--- config.mk ---
export PLATFORM = asap7
export DESIGN_NAME = fetch_prefetch_queue
export DESIGN_NICKNAME = d
export VERILOG_FILES = /design/src/rtl/fetch_prefetch_queue.sv
export SDC_FILE = /design/constraint.sdc
export NUM_CORES = 1
export LEC_CHECK = 0
export BUFFER_PORTS_ARGS = -buffer_cell BUFx2_ASAP7_75t_R
export CORE_MARGIN = 1
export CORE_UTILIZATION = 45
export CORNER = BC
export DETAILED_ROUTE_END_ITERATION = 7
export PLACE_DENSITY_LB_ADDON = 0.25
export SYNTH_ARGS = -nofsm -noshare
export SYNTH_HDL_FRONTEND = slang
export SYNTH_SLANG_ARGS = --single-unit
export TNS_END_PERCENT = 20
--- constraint.sdc ---
# times in ps, capacitances in fF
create_clock -name i_clk -period 420 [get_ports i_clk]
set_input_delay 0 -clock i_clk [delete_from_list [all_inputs] [get_ports i_clk]]
set_output_delay 0 -clock i_clk [all_outputs]
set_load 0.5 [all_outputs]
--- src/rtl/fetch_prefetch_queue.sv ---
// Instruction prefetch front end: pipelined Wishbone reads into an in-order FIFO,
// with redirect flush, squashing of in-flight responses and bus-error tagging.
module fetch_prefetch_queue #(
    parameter logic [31:0] INIT_PC         = 32'h1000_0000,
    parameter int unsigned DEPTH           = 4,
    parameter int unsigned MAX_OUTSTANDING = 2
) (
    input  logic        i_clk,
    input  logic        i_rst_n,
    input  logic        i_redirect,
    input  logic [31:0] i_redirect_pc,
    output logic        o_wb_cyc,
    output logic        o_wb_stb,
    output logic [31:0] o_wb_adr,
    input  logic        i_wb_stall,
    input  logic        i_wb_ack,
    input  logic        i_wb_err,
    input  logic [31:0] i_wb_dat,
    output logic        o_valid,
    output logic [31:0] o_instr,
    output logic [31:0] o_pc,
    output logic        o_err,
    input  logic        i_ready,
    output logic        o_idle
);

    localparam int unsigned AW = $clog2(DEPTH);
    localparam int unsigned CW = $clog2(DEPTH + 1);

    typedef struct packed {
        logic [31:0] pc;
        logic [31:0] dat;
        logic        err;
    } entry_t;

    logic [31:0]   fetch_pc_q, fetch_pc_d;
    logic [31:0]   ret_pc_q, ret_pc_d;
    logic [CW-1:0] count_q, count_d;
    logic [CW-1:0] outstanding_q, outstanding_d;
    logic [CW-1:0] squash_q, squash_d;
    logic [AW-1:0] wr_ptr_q, wr_ptr_d;
    logic [AW-1:0] rd_ptr_q, rd_ptr_d;
    logic          halted_q, halted_d;
    entry_t        mem_q [DEPTH];

    entry_t        head;
    entry_t        push_entry;
    logic [31:0]   redirect_pc;
    logic [31:0]   occupancy;
    logic          stb, accept, resp, drop, keep, pop, push, pop_en;

    // Words already buffered, requested, or still to be discarded all reserve a FIFO slot.
    assign redirect_pc = i_redirect_pc & 32'hFFFF_FFFC;
    assign occupancy   = 32'(count_q) + 32'(outstanding_q) + 32'(squash_q);
    assign stb         = i_rst_n & ~halted_q & (32'(outstanding_q) < MAX_OUTSTANDING)
                         & (occupancy < DEPTH);
    assign accept      = stb & ~i_wb_stall;
    assign resp        = i_wb_ack | i_wb_err;
    assign drop        = resp & (squash_q != '0);
    assign keep        = resp & (squash_q == '0);
    assign pop         = (count_q != '0) & i_ready;
    assign push_entry  = '{pc: ret_pc_q, dat: i_wb_dat, err: i_wb_err};

    always_comb begin
        fetch_pc_d    = fetch_pc_q;
        ret_pc_d      = ret_pc_q;
        count_d       = count_q;
        outstanding_d = outstanding_q + CW'(accept) - CW'(keep);
        squash_d      = squash_q - CW'(drop);
        wr_ptr_d      = wr_ptr_q;
        rd_ptr_d      = rd_ptr_q;
        halted_d      = halted_q | (keep & i_wb_err);
        push          = keep;
        pop_en        = pop;

        if (accept) begin
            fetch_pc_d = fetch_pc_q + 32'd4;
        end
        if (keep) begin
            ret_pc_d = ret_pc_q + 32'd4;
        end

        // Redirect wins: every read still on the bus becomes a response to discard.
        if (i_redirect) begin
            fetch_pc_d    = redirect_pc;
            ret_pc_d      = redirect_pc;
            outstanding_d = '0;
            squash_d      = squash_q + outstanding_q + CW'(accept) - CW'(resp);
            halted_d      = 1'b0;
            push          = 1'b0;
            pop_en        = 1'b0;
            count_d       = '0;
            wr_ptr_d      = '0;
            rd_ptr_d      = '0;
        end else begin
            count_d  = count_q + CW'(push) - CW'(pop_en);
            wr_ptr_d = wr_ptr_q + AW'(push);
            rd_ptr_d = rd_ptr_q + AW'(pop_en);
        end
    end

    always_ff @(posedge i_clk or negedge i_rst_n) begin
        if (!i_rst_n) begin
            fetch_pc_q    <= INIT_PC;
            ret_pc_q      <= INIT_PC;
            count_q       <= '0;
            outstanding_q <= '0;
            squash_q      <= '0;
            wr_ptr_q      <= '0;
            rd_ptr_q      <= '0;
            halted_q      <= 1'b0;
        end else begin
            fetch_pc_q    <= fetch_pc_d;
            ret_pc_q      <= ret_pc_d;
            count_q       <= count_d;
            outstanding_q <= outstanding_d;
            squash_q      <= squash_d;
            wr_ptr_q      <= wr_ptr_d;
            rd_ptr_q      <= rd_ptr_d;
            halted_q      <= halted_d;
        end
    end

    // Payload storage needs no reset; validity is tracked by count_q.
    always_ff @(posedge i_clk) begin
        if (push) begin
            mem_q[wr_ptr_q] <= push_entry;
        end
    end

    assign head     = mem_q[rd_ptr_q];
    assign o_wb_stb = stb;
    assign o_wb_adr = fetch_pc_q;
    assign o_wb_cyc = stb | (outstanding_q != '0) | (squash_q != '0);
    assign o_valid  = (count_q != '0);
    assign o_err    = o_valid & head.err;
    assign o_instr  = o_err ? 32'h0000_0013 : head.dat;
    assign o_pc     = head.pc;
    assign o_idle   = (outstanding_q == '0) & (squash_q == '0);

endmodule

==> out/summary.log, run 1 <==
[die] effective utilization at floorplan 45.4%
[layout] area taken by flip-flops and latches 102 um^2
[place] weighted congestion at the end of routability-driven global placement 0.554
[yosys] top cells by area, synth DFFHQNx1_ASAP7_75t_R (31%), DFFASRHQNx1_ASAP7_75t_R (12%), AO21x1_ASAP7_75t_R (7.8%), AND2x2_ASAP7_75t_R (7.1%), NAND2x1_ASAP7_75t_R (5.0%)
[clock_network] clock latency on the worst-skew pair 69 ps
[clock_network] number of setup buffers added after CTS 0
[yosys] share of the synthesized area in the top cell type 31.2%
[worst_setup_path] start-to-end type of the worst setup path register to output port
[worst_setup_path] Arrival @ worst endpoint 319 ps
[timing] Max Clk Rate 3130 MHz
[layout] footprint of the multi-input gates 117 um^2
[worst_setup_path] Critical-path top delay cell OA211x2_ASAP7_75t_R
[detailed_routing] via count 17300
[yosys] Synth async-reset ratio 22.7%
[die] Site Rows 84
[yosys] Main synth FF type DFFHQNx1_ASAP7_75t_R
[worst_setup_path] required time at the worst-slack endpoint 420 ps
[yosys] largest family of logic cells by synthesized area compound AO/OA/AOI/OAI gates
[yosys] count of state elements after synthesis 326
[power_and_ir_drop] switching part of the total power 31.3%
[clock_network] CTS root buf BUFx8_ASAP7_75t_R
[yosys] part of the Yosys area used for sequential elements 43.1%
[yosys] adder and majority cell fraction of the synthesized area 0.403%
[yosys] summed instance area of the synthesized netlist 235 um^2
[power_and_ir_drop] internal power summed over all cells 0.00339 W
[worst_setup_path] sum of buffers and inverters on the critical path 4
[worst_setup_path] category of the worst setup path capture point output port
[detailed_routing] number of antenna-violating nets in the routed design 0
[yosys] average cell area after synthesis 0.133 um^2
[timing] Sum Neg Setup Slack 0 ps
[timing] final critical-path share of the clock period 76.0%
[place] pre-CTS setup slack 108 ps
[timing] setup repair after global routing missed its margin false
[detailed_routing] DRC 0
[worst_setup_path] cell-by-cell trace of the critical path BUFx6f -> OA211x2 -> INVx1 -> OA211x2 -> INVx1 -> BUFx2
[layout] post-layout net count 2364
[detailed_routing] mean routed wirelength per cell 2.11 um
[layout] fraction of final layout cells with drive strength greater than 1 46.2%
[die] number of placed I/O pins 172
[layout] ant diodes 0
[timing] Final min period 319 ps
[power_and_ir_drop] switching power 0.00154 W
[timing] slew of the pin with the lowest slew margin 231 ps
[clock_network] clk buf depth 3
[power_and_ir_drop] sequential fraction of design power 40.6%
[die] die outline area 619 um^2
[die] Core Region 518 um^2
[power_and_ir_drop] maximum vdd ir drop 0.00517 V
[clock_network] clock transition at the register clock pins on the worst setup and hold paths after CTS 15 ps
[yosys] Unique masters post-synth 35
[timing] final critical-path setup slack 101 ps
[clock_network] sink count of the clock tree 326
[yosys] instance count of the mapped netlist 1771
[status] status finished clean
[yosys] post-synthesis share of cell area spent on and, or, nand and nor gates 21.6%
[power_and_ir_drop] combinational share of power 41.9%
[global_routing] total congestion overflow 0
[yosys] post-synthesis share of cell area spent on xor and xnor gates 3.61%
[yosys] fraction of the mapped netlist area in compound gates 23.9%
[place] estimated wirelength of the detail-placed design 3190 um
[global_routing] wire length of the first global-routing pass 8270 um
[clock_network] number of cells upsized or downsized after cts 0
[clock_network] post-cts hold buffer count 380
[timing] worst clock skew 8.58 ps
[worst_setup_path] Crit Path Max Fanout 92
[global_routing] vias in the first global route 16500
[worst_setup_path] delay-heaviest family, CP compound AO/OA/AOI/OAI gates
[timing] Final Setup Violations 0
[worst_setup_path] kind of launch point of the worst setup path register
[detailed_routing] initial drt markers 364
[timing] total count of max-transition violations in the final report 0
[power_and_ir_drop] clock share of power 17.5%
[detailed_routing] final wirelength 5210 um
[hold_path] Min-Delay Path Class primary input to register
[layout] Filler Cells Inserted 2546
[clock_network] CTS tree done
[clock_network] htree depth 1
[timing] normalized max-slew margin 27.7%
[power_and_ir_drop] total chip power 0.00493 W
[detailed_routing] per-cell via count in the routed design 7.03
[clock_network] CTS Buf Count 19
[detailed_routing] iteration count of the initial detailed-routing pass 4
[yosys] number of warnings issued by yosys 1
[place] number of buffer cells added on primary ports 165
[yosys] cell taking the most area after synthesis DFFHQNx1_ASAP7_75t_R
[die] width of the chip 24.9 um
[run] number of max-cap violations 0
[die] vertical die dimension 24.9 um
[global_routing] gr usage total 10.1%
[worst_setup_path] largest stage delay on the critical path 57 ps
[layout] Layout area overhead 19.8%
[power_and_ir_drop] P per Cell Area 17500 mW/mm^2
[timing] Hold Fails Final Rpt 0
[power_and_ir_drop] leakage 177 nW
[global_routing] maximum number of pins on one net before global-route repair 128
[cell usage after synthesis (all sizes together), types with 2 or more instances]
cell / number
OA21: 65
BUF: 145
OR2: 42
AOI21: 97
NOR3: 3
OR5: 13
FA: 4
AND2: 192
AOI211: 2
INV: 144
DFFASRHQN: 74
AO21: 210
NAND3: 7
AND4: 11
OA211: 100
NAND2: 135
AO22: 7
NOR2: 91
XOR2: 19
OR3: 20
AO31: 6
OR4: 22
XNOR2: 34
AND5: 7
DFFHQN: 252
OAI21: 47
AND3: 19
[area by class of cell]
cell class / count / area share (%)
Clock buffer: 26 / 2.31
Clock inverter: 5 / 0.248
Inverter: 144 / 2.23
Multi-Input combinational cell: 1154 / 41.4
Sequential cell: 326 / 36.0
Tap cell: 168 / 1.74
Tie cell: 78 / 1.21
Timing Repair Buffer: 566 / 14.9
[cells in the final DEF, fill, tap and decap left out, drive strengths merged, types with 11 or more instances in the layout]
master     count
BUF          592
DFFHQN       252
AO21         210
AND2         192
INV          148
NAND2        135
OA211        100
AOI21         97
NOR2          91
DFFASRHQN     74
TIEHI         74
OA21          65
OAI21         47
OR2           42
XNOR2         34
OR4           22
OR3           20
XOR2          19
AND3          19
OR5           13
AND4          11
[metrics by stage]
step,hold slack (ps),cell area (um^2),utilization (%),instances
6_report,3.71,282,54.4,2467
5_1_grt,1.63,282,54.4,2467
4_1_cts,0.621,282,54.4,2467
3_5_place_dp,7.57,247,47.7,2056
3_3_place_gp,6.99,247,47.7,2056
2_1_floorplan,-25.8,239,-,1847
[flip-flops by register name, indices dropped and copies added, names as in the netlist]
| signal | cells |
|---|---|
| squash_q | 3 |
| count_q | 3 |
| ret_pc_q | 30 |
| wr_ptr_q | 2 |
| mem_q | 252 |
| rd_ptr_q | 2 |
| outstanding_q | 3 |
| halted_q | 1 |
| o_wb_adr | 30 |
[worst reg2reg max path, stage delays in order, from the launching register on]
cell,delay (ps)
DFFASRHQNx1_ASAP7_75t_R,66
NAND3x1_ASAP7_75t_R,37
OR2x2_ASAP7_75t_R,52
AND3x1_ASAP7_75t_R,37
NOR2x1_ASAP7_75t_R,11
OR2x2_ASAP7_75t_R,21
FAx1_ASAP7_75t_R,18
XNOR2x2_ASAP7_75t_R,30
XNOR2x2_ASAP7_75t_R,20
AND2x2_ASAP7_75t_R,14
[routing by layer]
metal  GRT usage (%)  vias to the layer above  wire, um
M7                 0                        -         0
M6                 0                        0         0
M5              1.34                        0        96
M4              2.27                      108       437
M3              21.5                      882      2620
M2              23.7                     9552      2060
M1                 -                     6805         -
[cells by family after synthesis]
family	count (synthesis)
buf+inv	289
other cells	2
fa+ha+maj	5
compound gates	534
xor+xnor	53
flops	326
simple gates	562
[path summary, 6_finish.rpt]
check                                  start               end  slack, ps  cells after the start
setup / recovery                 rd_ptr_q[1]        o_instr[4]        101                      6
hold / removal             i_redirect_pc[20]      ret_pc_q[20]          4                      7
setup reg to reg                 squash_q[1]  outstanding_q[2]        103                      9
hold reg to reg                 mem_q[2][35]      mem_q[2][35]         35                      1
max in group asynchronous            i_rst_n      ret_pc_q[28]        335                      7
min in group asynchronous            i_rst_n      ret_pc_q[27]         11                      8
[power groups by stage]
stage	logic (W)	registers (W)	clock network, W
floorplan	0.00153	0.00199	0
global placement	0.00191	0.00204	0
detailed placement	0.00192	0.00204	0
CTS	0.00207	0.00200	0.000871
global route	0.00217	0.00202	0.000902
finish	0.00207	0.00200	0.000862
(Power assumes the default switching activity.)
==> run 2, diff against run 1 <==
--- a/config.mk
+++ b/config.mk
@@ -5,6 +5,7 @@
 export SDC_FILE = /design/constraint.sdc
 export NUM_CORES = 1
 export LEC_CHECK = 0
+export ABC_AREA = 1
 export BUFFER_PORTS_ARGS = -buffer_cell BUFx2_ASAP7_75t_R
 export CORE_MARGIN = 1
 export CORE_UTILIZATION = 45
==> constraint.sdc (replaced) <==
# times in ps, capacitances in fF
create_clock -name i_clk -period 310 [get_ports i_clk]
set_input_delay 0 -clock i_clk [delete_from_list [all_inputs] [get_ports i_clk]]
set_output_delay 0 -clock i_clk [all_outputs]
set_load 0.5 [all_outputs]
==> run 2 against run 1 <==
- setup slack worse by 86 ps
- routed wire length up 3.2%
- via count up 3.9%
- die area up 2.0%
- area after synthesis up 2.1%
- flip-flop and latch count unchanged
- utilization up 0.39 points
- sequential share of layout area down 1.0 points
- worst hold slack worse by 1.7 ps
- largest cell class unchanged
- register-to-register slack worse by 87 ps
- critical path depth down 1
- synthesized cell count up 3.6%
- critical endpoint is now o_pc[13]
==> out/summary.log, run 2 <==
[status] status finished clean
[global_routing] vias in the first global route 17200 [+4.3%]
[yosys] Synth async-reset ratio 22.7% [unchanged]
[detailed_routing] M3 wire len 2740 um [+4.4%]
[die] Site Rows 85 [+1.2%]
[power_and_ir_drop] total chip power 0.00733 W [+49%]
[yosys] cell with the most instances after synthesis NAND2x1_ASAP7_75t_R
[die] die outline area 631 um^2 [+2.0%]
[place] weighted congestion at the end of routability-driven global placement 0.544 [-1.8%]
[global_routing] maximum number of pins on one net before global-route repair 92 [-28%]
[yosys] count of state elements after synthesis 326 [unchanged]
[layout] top library cells by usage in the layout, fill and taps aside BUFx2_ASAP7_75t_R (556), AO21x1_ASAP7_75t_R (301), NAND2x1_ASAP7_75t_R (300)
[timing] Hold Fails Final Rpt 0 [unchanged]
[timing] hold_ws 2.04 ps [-1.67 ps]
[detailed_routing] final wirelength 5380 um [+3.2%]
[place] Post-DP Area 254 um^2 [+2.8%]
[global_routing] total congestion overflow 0 [unchanged]
[yosys] Main synth FF type DFFHQNx1_ASAP7_75t_R
[yosys] average cell area after synthesis 0.131 um^2 [-1.4%]
[clock_network] CTS tree done
[worst_setup_path] Reg-to-Reg Start squash_q[1]
[timing] total count of max-transition violations in the final report 0 [unchanged]
[timing] Max Clk Rate 3380 MHz
[layout] fraction of final layout cells with drive strength greater than 1 39.7% [-6.5 points]
[timing] setup repair after global routing missed its margin false
[detailed_routing] top layer used by detailed routing M5
[detailed_routing] initial drt markers 301 [-17%]
[global_routing] gr usage total 10.2% [+0.081 points]
[worst_setup_path] r2r setup slk 16 ps [-87 ps]
[hold_path] Min-Delay Path Class primary input to register
[detailed_routing] mean routed wirelength per cell 2.10 um [-0.78%]
[layout] max reg flops 252 [unchanged]
[die] width of the chip 25.1 um [+0.98%]
[hold_path] beginning of the worst hold path i_redirect_pc[16]
[clock_network] sink count of the clock tree 326 [unchanged]
[die] effective utilization at floorplan 45.4% [about the same]
[timing] slew of the pin with the lowest slew margin 183 ps [-48.1 ps]
[layout] post-layout net count 2458 [+4.0%]
[die] Core Region 529 um^2 [+2.1%]
[place] estimated wirelength of the detail-placed design 3310 um [+3.6%]
[die] vertical die dimension 25.1 um [+0.98%]
[clock_network] clock latency on the worst-skew pair 69 ps [about the same]
[detailed_routing] via count 18000 [+3.9%]
[worst_setup_path] kind of launch point of the worst setup path register
[layout] most flop-heavy register mem_q
[yosys] part of the Yosys area used for sequential elements 42.2% [-0.90 points]
[yosys] summed instance area of the synthesized netlist 240 um^2 [+2.1%]
[clock_network] CTS root buf BUFx8_ASAP7_75t_R
[timing] final critical-path share of the clock period 95.3%
[power_and_ir_drop] leakage 176 nW [-0.42%]
[yosys] number of warnings issued by yosys 1 [unchanged]
[timing] worst clock skew 8.51 ps [-0.0730 ps]
[run] number of max-cap violations 0 [unchanged]
[detailed_routing] per-cell via count in the routed design 7.03 [about the same]
[timing] Final Setup Violations 0 [unchanged]
[power_and_ir_drop] maximum vdd ir drop 0.00632 V [+22%]
[worst_setup_path] start-to-end type of the worst setup path register to output port
[yosys] cell taking the most area after synthesis DFFHQNx1_ASAP7_75t_R
[timing] Sum Neg Setup Slack 0 ps [unchanged]
[layout] most common cell after layout, fill and taps aside BUFx2_ASAP7_75t_R
[die] number of placed I/O pins 172 [unchanged]
[detailed_routing] iteration count of the initial detailed-routing pass 4 [unchanged]
[yosys] Unique masters post-synth 35 [unchanged]
[yosys] instance count of the mapped netlist 1834 [+3.6%]
[worst_setup_path] Arrival @ worst endpoint 296 ps [-24 ps]
[clock_network] clock transition at the register clock pins on the worst setup and hold paths after CTS 21 ps [+6 ps]
[layout] area of all placed cells without fillers 290 um^2 [+2.9%]
[timing] normalized max-slew margin 42.8% [+15 points]
[detailed_routing] total routed wire length on the M2 layer 2090 um [+1.6%]
[layout] ant diodes 0 [unchanged]
[detailed_routing] number of antenna-violating nets in the routed design 0 [unchanged]
[place] number of buffer cells added on primary ports 165 [unchanged]
[yosys] top cells by area, synth DFFHQNx1_ASAP7_75t_R (31%), DFFASRHQNx1_ASAP7_75t_R (12%), NAND2x1_ASAP7_75t_R (11%), AO21x1_ASAP7_75t_R (11%), OA21x2_ASAP7_75t_R (9.9%)
[clock_network] htree depth 1 [unchanged]
[detailed_routing] length of routed M4 wiring 432 um [-1.1%]
[worst_setup_path] Crit Path Max Fanout 80 [-13%]
[detailed_routing] DRC 0 [unchanged]
[layout] Layout area overhead 20.7%
[worst_setup_path] worst setup path start rd_ptr_q[0]
[yosys] share of the synthesized area in the top cell type 30.6% [-0.65 points]
[clock_network] CTS Buf Count 19 [unchanged]
[power_and_ir_drop] P per Cell Area 25300 mW/mm^2 [+45%]
[yosys] leading cell types by count after synthesis NAND2x1_ASAP7_75t_R (302), AO21x1_ASAP7_75t_R (301), DFFHQNx1_ASAP7_75t_R (252)
[clock_network] clk buf depth 3 [unchanged]
[worst_setup_path] category of the worst setup path capture point output port
[timing] Final min period 296 ps
[worst_setup_path] required time at the worst-slack endpoint 310 ps [-110 ps]
[global_routing] wire length of the first global-routing pass 8600 um [+4.0%]
-- run 2: cell count changes after synthesis, sizes merged, moves of 17 or more --
cell   change
AO21      +91
OR4       -18
XNOR2     -30
OR2       -41
NAND2    +173
OR3       -17
INV       -33
OA21     +168
AND3      +27
NOR2      +21
OA211    -100
AND2     -150
-- run 2: final timing paths --
kind                                 to  depth (start not counted)
min                        ret_pc_q[16]                          8
max reg2reg                mem_q[1][10]                          8
min in group asynchronous  ret_pc_q[28]                          8
max                            o_pc[13]                          5
min reg2reg                mem_q[2][60]                          1
max in group asynchronous  o_wb_adr[28]                          9
-- run 2: cell type report --
type | instances | area, um^2
clock buffers | 24 | 6.23
clock inverters | 9 | 1.31
fillers | 2631 | 239
inverters | 111 | 4.94
multi-input cells | 1259 | 123
flip-flops and latches | 326 | 102
well taps | 170 | 4.96
tie cells | 78 | 3.41
repair buffers | 588 | 44.6
-- run 2: critical path, cell delays in order, from the launching register on --
cell and delay (ps):
DFFASRHQNx1_ASAP7_75t_R 57, BUFx3_ASAP7_75t_R 58, AO21x1_ASAP7_75t_R 38, AO21x1_ASAP7_75t_R 18
NAND2x1_ASAP7_75t_R 13, BUFx2_ASAP7_75t_R 15
-- run 2: what timing repair did --
item,CTS,global route
setup buffers,0,0
hold buffers,389,0
endpoints found under the hold margin,278,0
endpoints found under the setup margin,0,0
-- run 2: cell families (layout without fill, tap and decap cells) --
logic type                 Yosys count  after routing  synth area share (%)
AOI/OAI and AO/OA                  689            689                  28.5
and+or+nand+nor                    530            530                  19.9
DFF                                326            326                  42.2
buffers and inverters              247            732                  6.58
xor gates and xnor gates            36             36                  2.40
adders and majority gates            4              4                 0.340
other                                2             78                0.0364
-- run 2: stage by stage --
stage / util, % / std cells / setup WS (ps)
6_report: 54.8 / 2565 / 14.4
5_1_grt: 54.8 / 2565 / 2.56
4_1_cts: 54.8 / 2565 / 15.2
3_5_place_dp: 48.0 / 2143 / 28.2
3_3_place_gp: 48.0 / 2143 / 32.2
2_1_floorplan: - / 1910 / 51.8
-- run 2: where the power goes --
part	internal (W)	total [W]	leakage (nW)	switching [W]
sequential	0.00247	0.00292	42.6	0.000443
combinational	0.00178	0.00325	127	0.00146
clock	0.000579	0.00117	6.82	0.000591
-- run 2: per-layer routing --
layer	up-vias	GRT usage [%]
M4	135	1.61
M2	9946	23.9
M5	0	1.62
M3	891	22.0
M1	7058	-
M7	-	0
M6	0	0
==> run 3, diff against run 2 <==
--- a/config.mk
+++ b/config.mk
@@ -5,11 +5,11 @@
 export SDC_FILE = /design/constraint.sdc
 export NUM_CORES = 1
 export LEC_CHECK = 0
-export ABC_AREA = 1
 export BUFFER_PORTS_ARGS = -buffer_cell BUFx2_ASAP7_75t_R
 export CORE_MARGIN = 1
 export CORE_UTILIZATION = 45
 export CORNER = BC
+export CTS_CLUSTER_DIAMETER = 25
 export DETAILED_ROUTE_END_ITERATION = 7
 export PLACE_DENSITY_LB_ADDON = 0.25
 export SYNTH_ARGS = -nofsm -noshare
==> run 3 against run 2 <==
- die area shrank 1.9%
- register-to-register slack gained 16 ps
- design area down 2.1%
- first-iteration DRC count rose by 11%
- count of clock-buffer cells in the layout unchanged
- highest routed layer unchanged
- routed wire length fell by 2.4%
- global-route usage hardly changed
==> out/summary.log, run 3 (synthesis gave the netlist of run 1 again) <==
[status] status finished clean
[place] weighted congestion at the end of routability-driven global placement 0.553 [+1.8%]
[clock_network] CTS tree done
[power_and_ir_drop] maximum vdd ir drop 0.00710 V [+12%]
[die] number of placed I/O pins 172 [unchanged]
[clock_network] CTS root buf BUFx8_ASAP7_75t_R
[worst_setup_path] start-to-end type of the worst setup path register to output port
[clock_network] sink count of the clock tree 326 [unchanged]
[worst_setup_path] category of the worst setup path capture point output port
[detailed_routing] iteration count of the initial detailed-routing pass 4 [unchanged]
[layout] max reg flops 252 [unchanged]
[detailed_routing] initial drt markers 335 [+11%]
[die] width of the chip 24.9 um [-0.97%]
[clock_network] clk buf depth 3 [unchanged]
[timing] slew of the pin with the lowest slew margin 168 ps [-15.5 ps]
[timing] Sum Neg Setup Slack 0 ps [unchanged]
[place] post-placement cell count 2069 [-3.5%]
[worst_setup_path] delay-heaviest family, CP compound AO/OA/AOI/OAI gates
[timing] Hold Fails Final Rpt 0 [unchanged]
[worst_setup_path] largest stage delay on the critical path 65 ps [+7 ps]
[worst_setup_path] cell-by-cell trace of the critical path BUFx6f -> OA211x2 -> OA21x2 -> BUFx2
[layout] Layout area overhead 20.6% [about the same]
[detailed_routing] DRC 0 [unchanged]
[worst_setup_path] required time at the worst-slack endpoint 310 ps [about the same]
[worst_setup_path] Crit Path Max Fanout 91 [+14%]
[layout] most flop-heavy register mem_q
[detailed_routing] per-cell via count in the routed design 7.00 [-0.38%]
[global_routing] total congestion overflow 0 [unchanged]
[worst_setup_path] Critical-path top delay cell DFFASRHQNx1_ASAP7_75t_R
[power_and_ir_drop] P per Cell Area 23800 mW/mm^2 [-6.0%]
[layout] ant diodes 0 [unchanged]
[power_and_ir_drop] leakage 180 nW [+1.8%]
[run] number of max-cap violations 0 [unchanged]
[worst_setup_path] Arrival @ worst endpoint 296 ps [about the same]
[hold_path] Min-Delay Path Class primary input to register
[detailed_routing] mean routed wirelength per cell 2.11 um [+0.81%]
[layout] most common cell after layout, fill and taps aside BUFx2_ASAP7_75t_R
[die] Site Rows 84 [-1.2%]
[die] effective utilization at floorplan 45.4% [about the same]
[timing] worst clock skew 7.11 ps [-1.40 ps]
[die] Core Region 518 um^2 [-2.1%]
[layout] Post-Layout Cell Count 2483 [-3.2%]
[clock_network] clock transition at the register clock pins on the worst setup and hold paths after CTS 18 ps [-3 ps]
[global_routing] vias in the first global route 16200 [-5.9%]
[clock_network] CTS Buf Count 19 [unchanged]
[die] vertical die dimension 24.9 um [-0.97%]
[global_routing] maximum number of pins on one net before global-route repair 92 [unchanged]
[clock_network] htree depth 1 [unchanged]
[layout] Filler Cells Inserted 2595 [-1.4%]
[timing] final critical-path share of the clock period 95.3% [about the same]
[timing] Final min period 296 ps [-0.0710 ps]
[timing] total count of max-transition violations in the final report 0 [unchanged]
[die] die outline area 619 um^2 [-1.9%]
[detailed_routing] via count 17400 [-3.6%]
[worst_setup_path] kind of launch point of the worst setup path register
[detailed_routing] number of antenna-violating nets in the routed design 0 [unchanged]
[layout] post-layout net count 2379 [-3.2%]
[layout] fraction of final layout cells with drive strength greater than 1 46.6% [+6.9 points]
[layout] top library cells by usage in the layout, fill and taps aside BUFx2_ASAP7_75t_R (544), DFFHQNx1_ASAP7_75t_R (252), AO21x1_ASAP7_75t_R (209)
[detailed_routing] final wirelength 5250 um [-2.4%]
[clock_network] clock latency on the worst-skew pair 68 ps [about the same]
[timing] normalized max-slew margin 47.6% [+4.8 points]
[timing] Max Clk Rate 3380 MHz [about the same]
[worst_setup_path] sum of buffers and inverters on the critical path 2 [unchanged]
[global_routing] wire length of the first global-routing pass 8250 um [-4.1%]
[timing] setup repair after global routing missed its margin false
[place] estimated wirelength of the detail-placed design 3240 um [-2.2%]
[place] number of buffer cells added on primary ports 165 [unchanged]
[global_routing] gr usage total 10.1% [-0.048 points]
[timing] Final Setup Violations 0 [unchanged]
-- run 3: changes by cell type in the layout (fill, tap and decap cells not counted), sizes merged, moves of 41 or more --
cell	delta
NAND2	-173
AND2	+150
OA211	+100
OA21	-168
AO21	-91
OR2	+41
-- run 3: metrics by stage --
stage / utilization [%] / setup slack (ps) / cell area, um^2 / hold WS [ps] / total power, W
after floorplan: - / 21.7 / 239 / -25.8 / 0.00477
after global placement: 47.9 / 43.0 / 248 / 17.1 / 0.00537
after detailed placement: 47.9 / 40.5 / 248 / 17.0 / 0.00540
after CTS: 54.8 / 5.28 / 284 / 0.767 / 0.00676
after global routing: 54.8 / 4.11 / 284 / 1.35 / 0.00697
final: 54.8 / 14.5 / 284 / 3.53 / 0.00675
-- run 3: cell type report --
| type | count | area (um^2) | area share (%) |
|---|---|---|---|
| flip-flops and latches | 326 | 102 | 35.8 |
| well taps | 168 | 4.90 | 1.72 |
| inverters | 144 | 6.30 | 2.22 |
| tie cells | 78 | 3.41 | 1.20 |
| clock buffers | 24 | 6.59 | 2.32 |
| multi-input cells | 1154 | 117 | 41.1 |
| repair buffers | 581 | 43.6 | 15.4 |
| clock inverters | 8 | 1.02 | 0.359 |
-- run 3: worst min-delay path: cells and delay by family --
kind	cells	cell delay, ps
buffers and inverters	6	73
and+or+nand+nor	1	6
AOI/OAI and AO/OA	1	5
-- run 3: what timing repair did --
item,4_1_cts,5_1_grt
endpoints found under the hold margin,282,0
endpoints found under the setup margin,0,17
setup buffers,0,2
hold buffers,380,0
-- run 3: power breakdown --
part           leakage [nW]  internal, W  switching, W
Clock                  7.16     0.000615      0.000589
Combinational           126      0.00171       0.00113
Sequential             46.0      0.00231      0.000397
Total                   180      0.00463       0.00211
-- run 3: path summary, 6_finish.rpt --
kind                                   start  slack, ps      endpoint  depth (start not counted)
setup / recovery                 rd_ptr_q[1]         14   o_instr[25]                          4
hold / removal             i_redirect_pc[26]          4  o_wb_adr[26]                          8
setup reg to reg            outstanding_q[1]         31   squash_q[2]                          8
hold reg to reg                 mem_q[2][38]         36  mem_q[2][38]                          1
max in group asynchronous            i_rst_n        248  ret_pc_q[28]                          7
min in group asynchronous            i_rst_n          6  o_wb_adr[22]                          7
-- run 3: metal layers --
layer  global-route usage [%]  up-vias  wire length [um]
M7                          0        -                 0
M6                          0        0                 0
M5                       1.60        0               106
M4                       2.03      115               457
M3                       21.5      858              2620
M2                       23.9     9578              2070
M1                          -     6836                 -
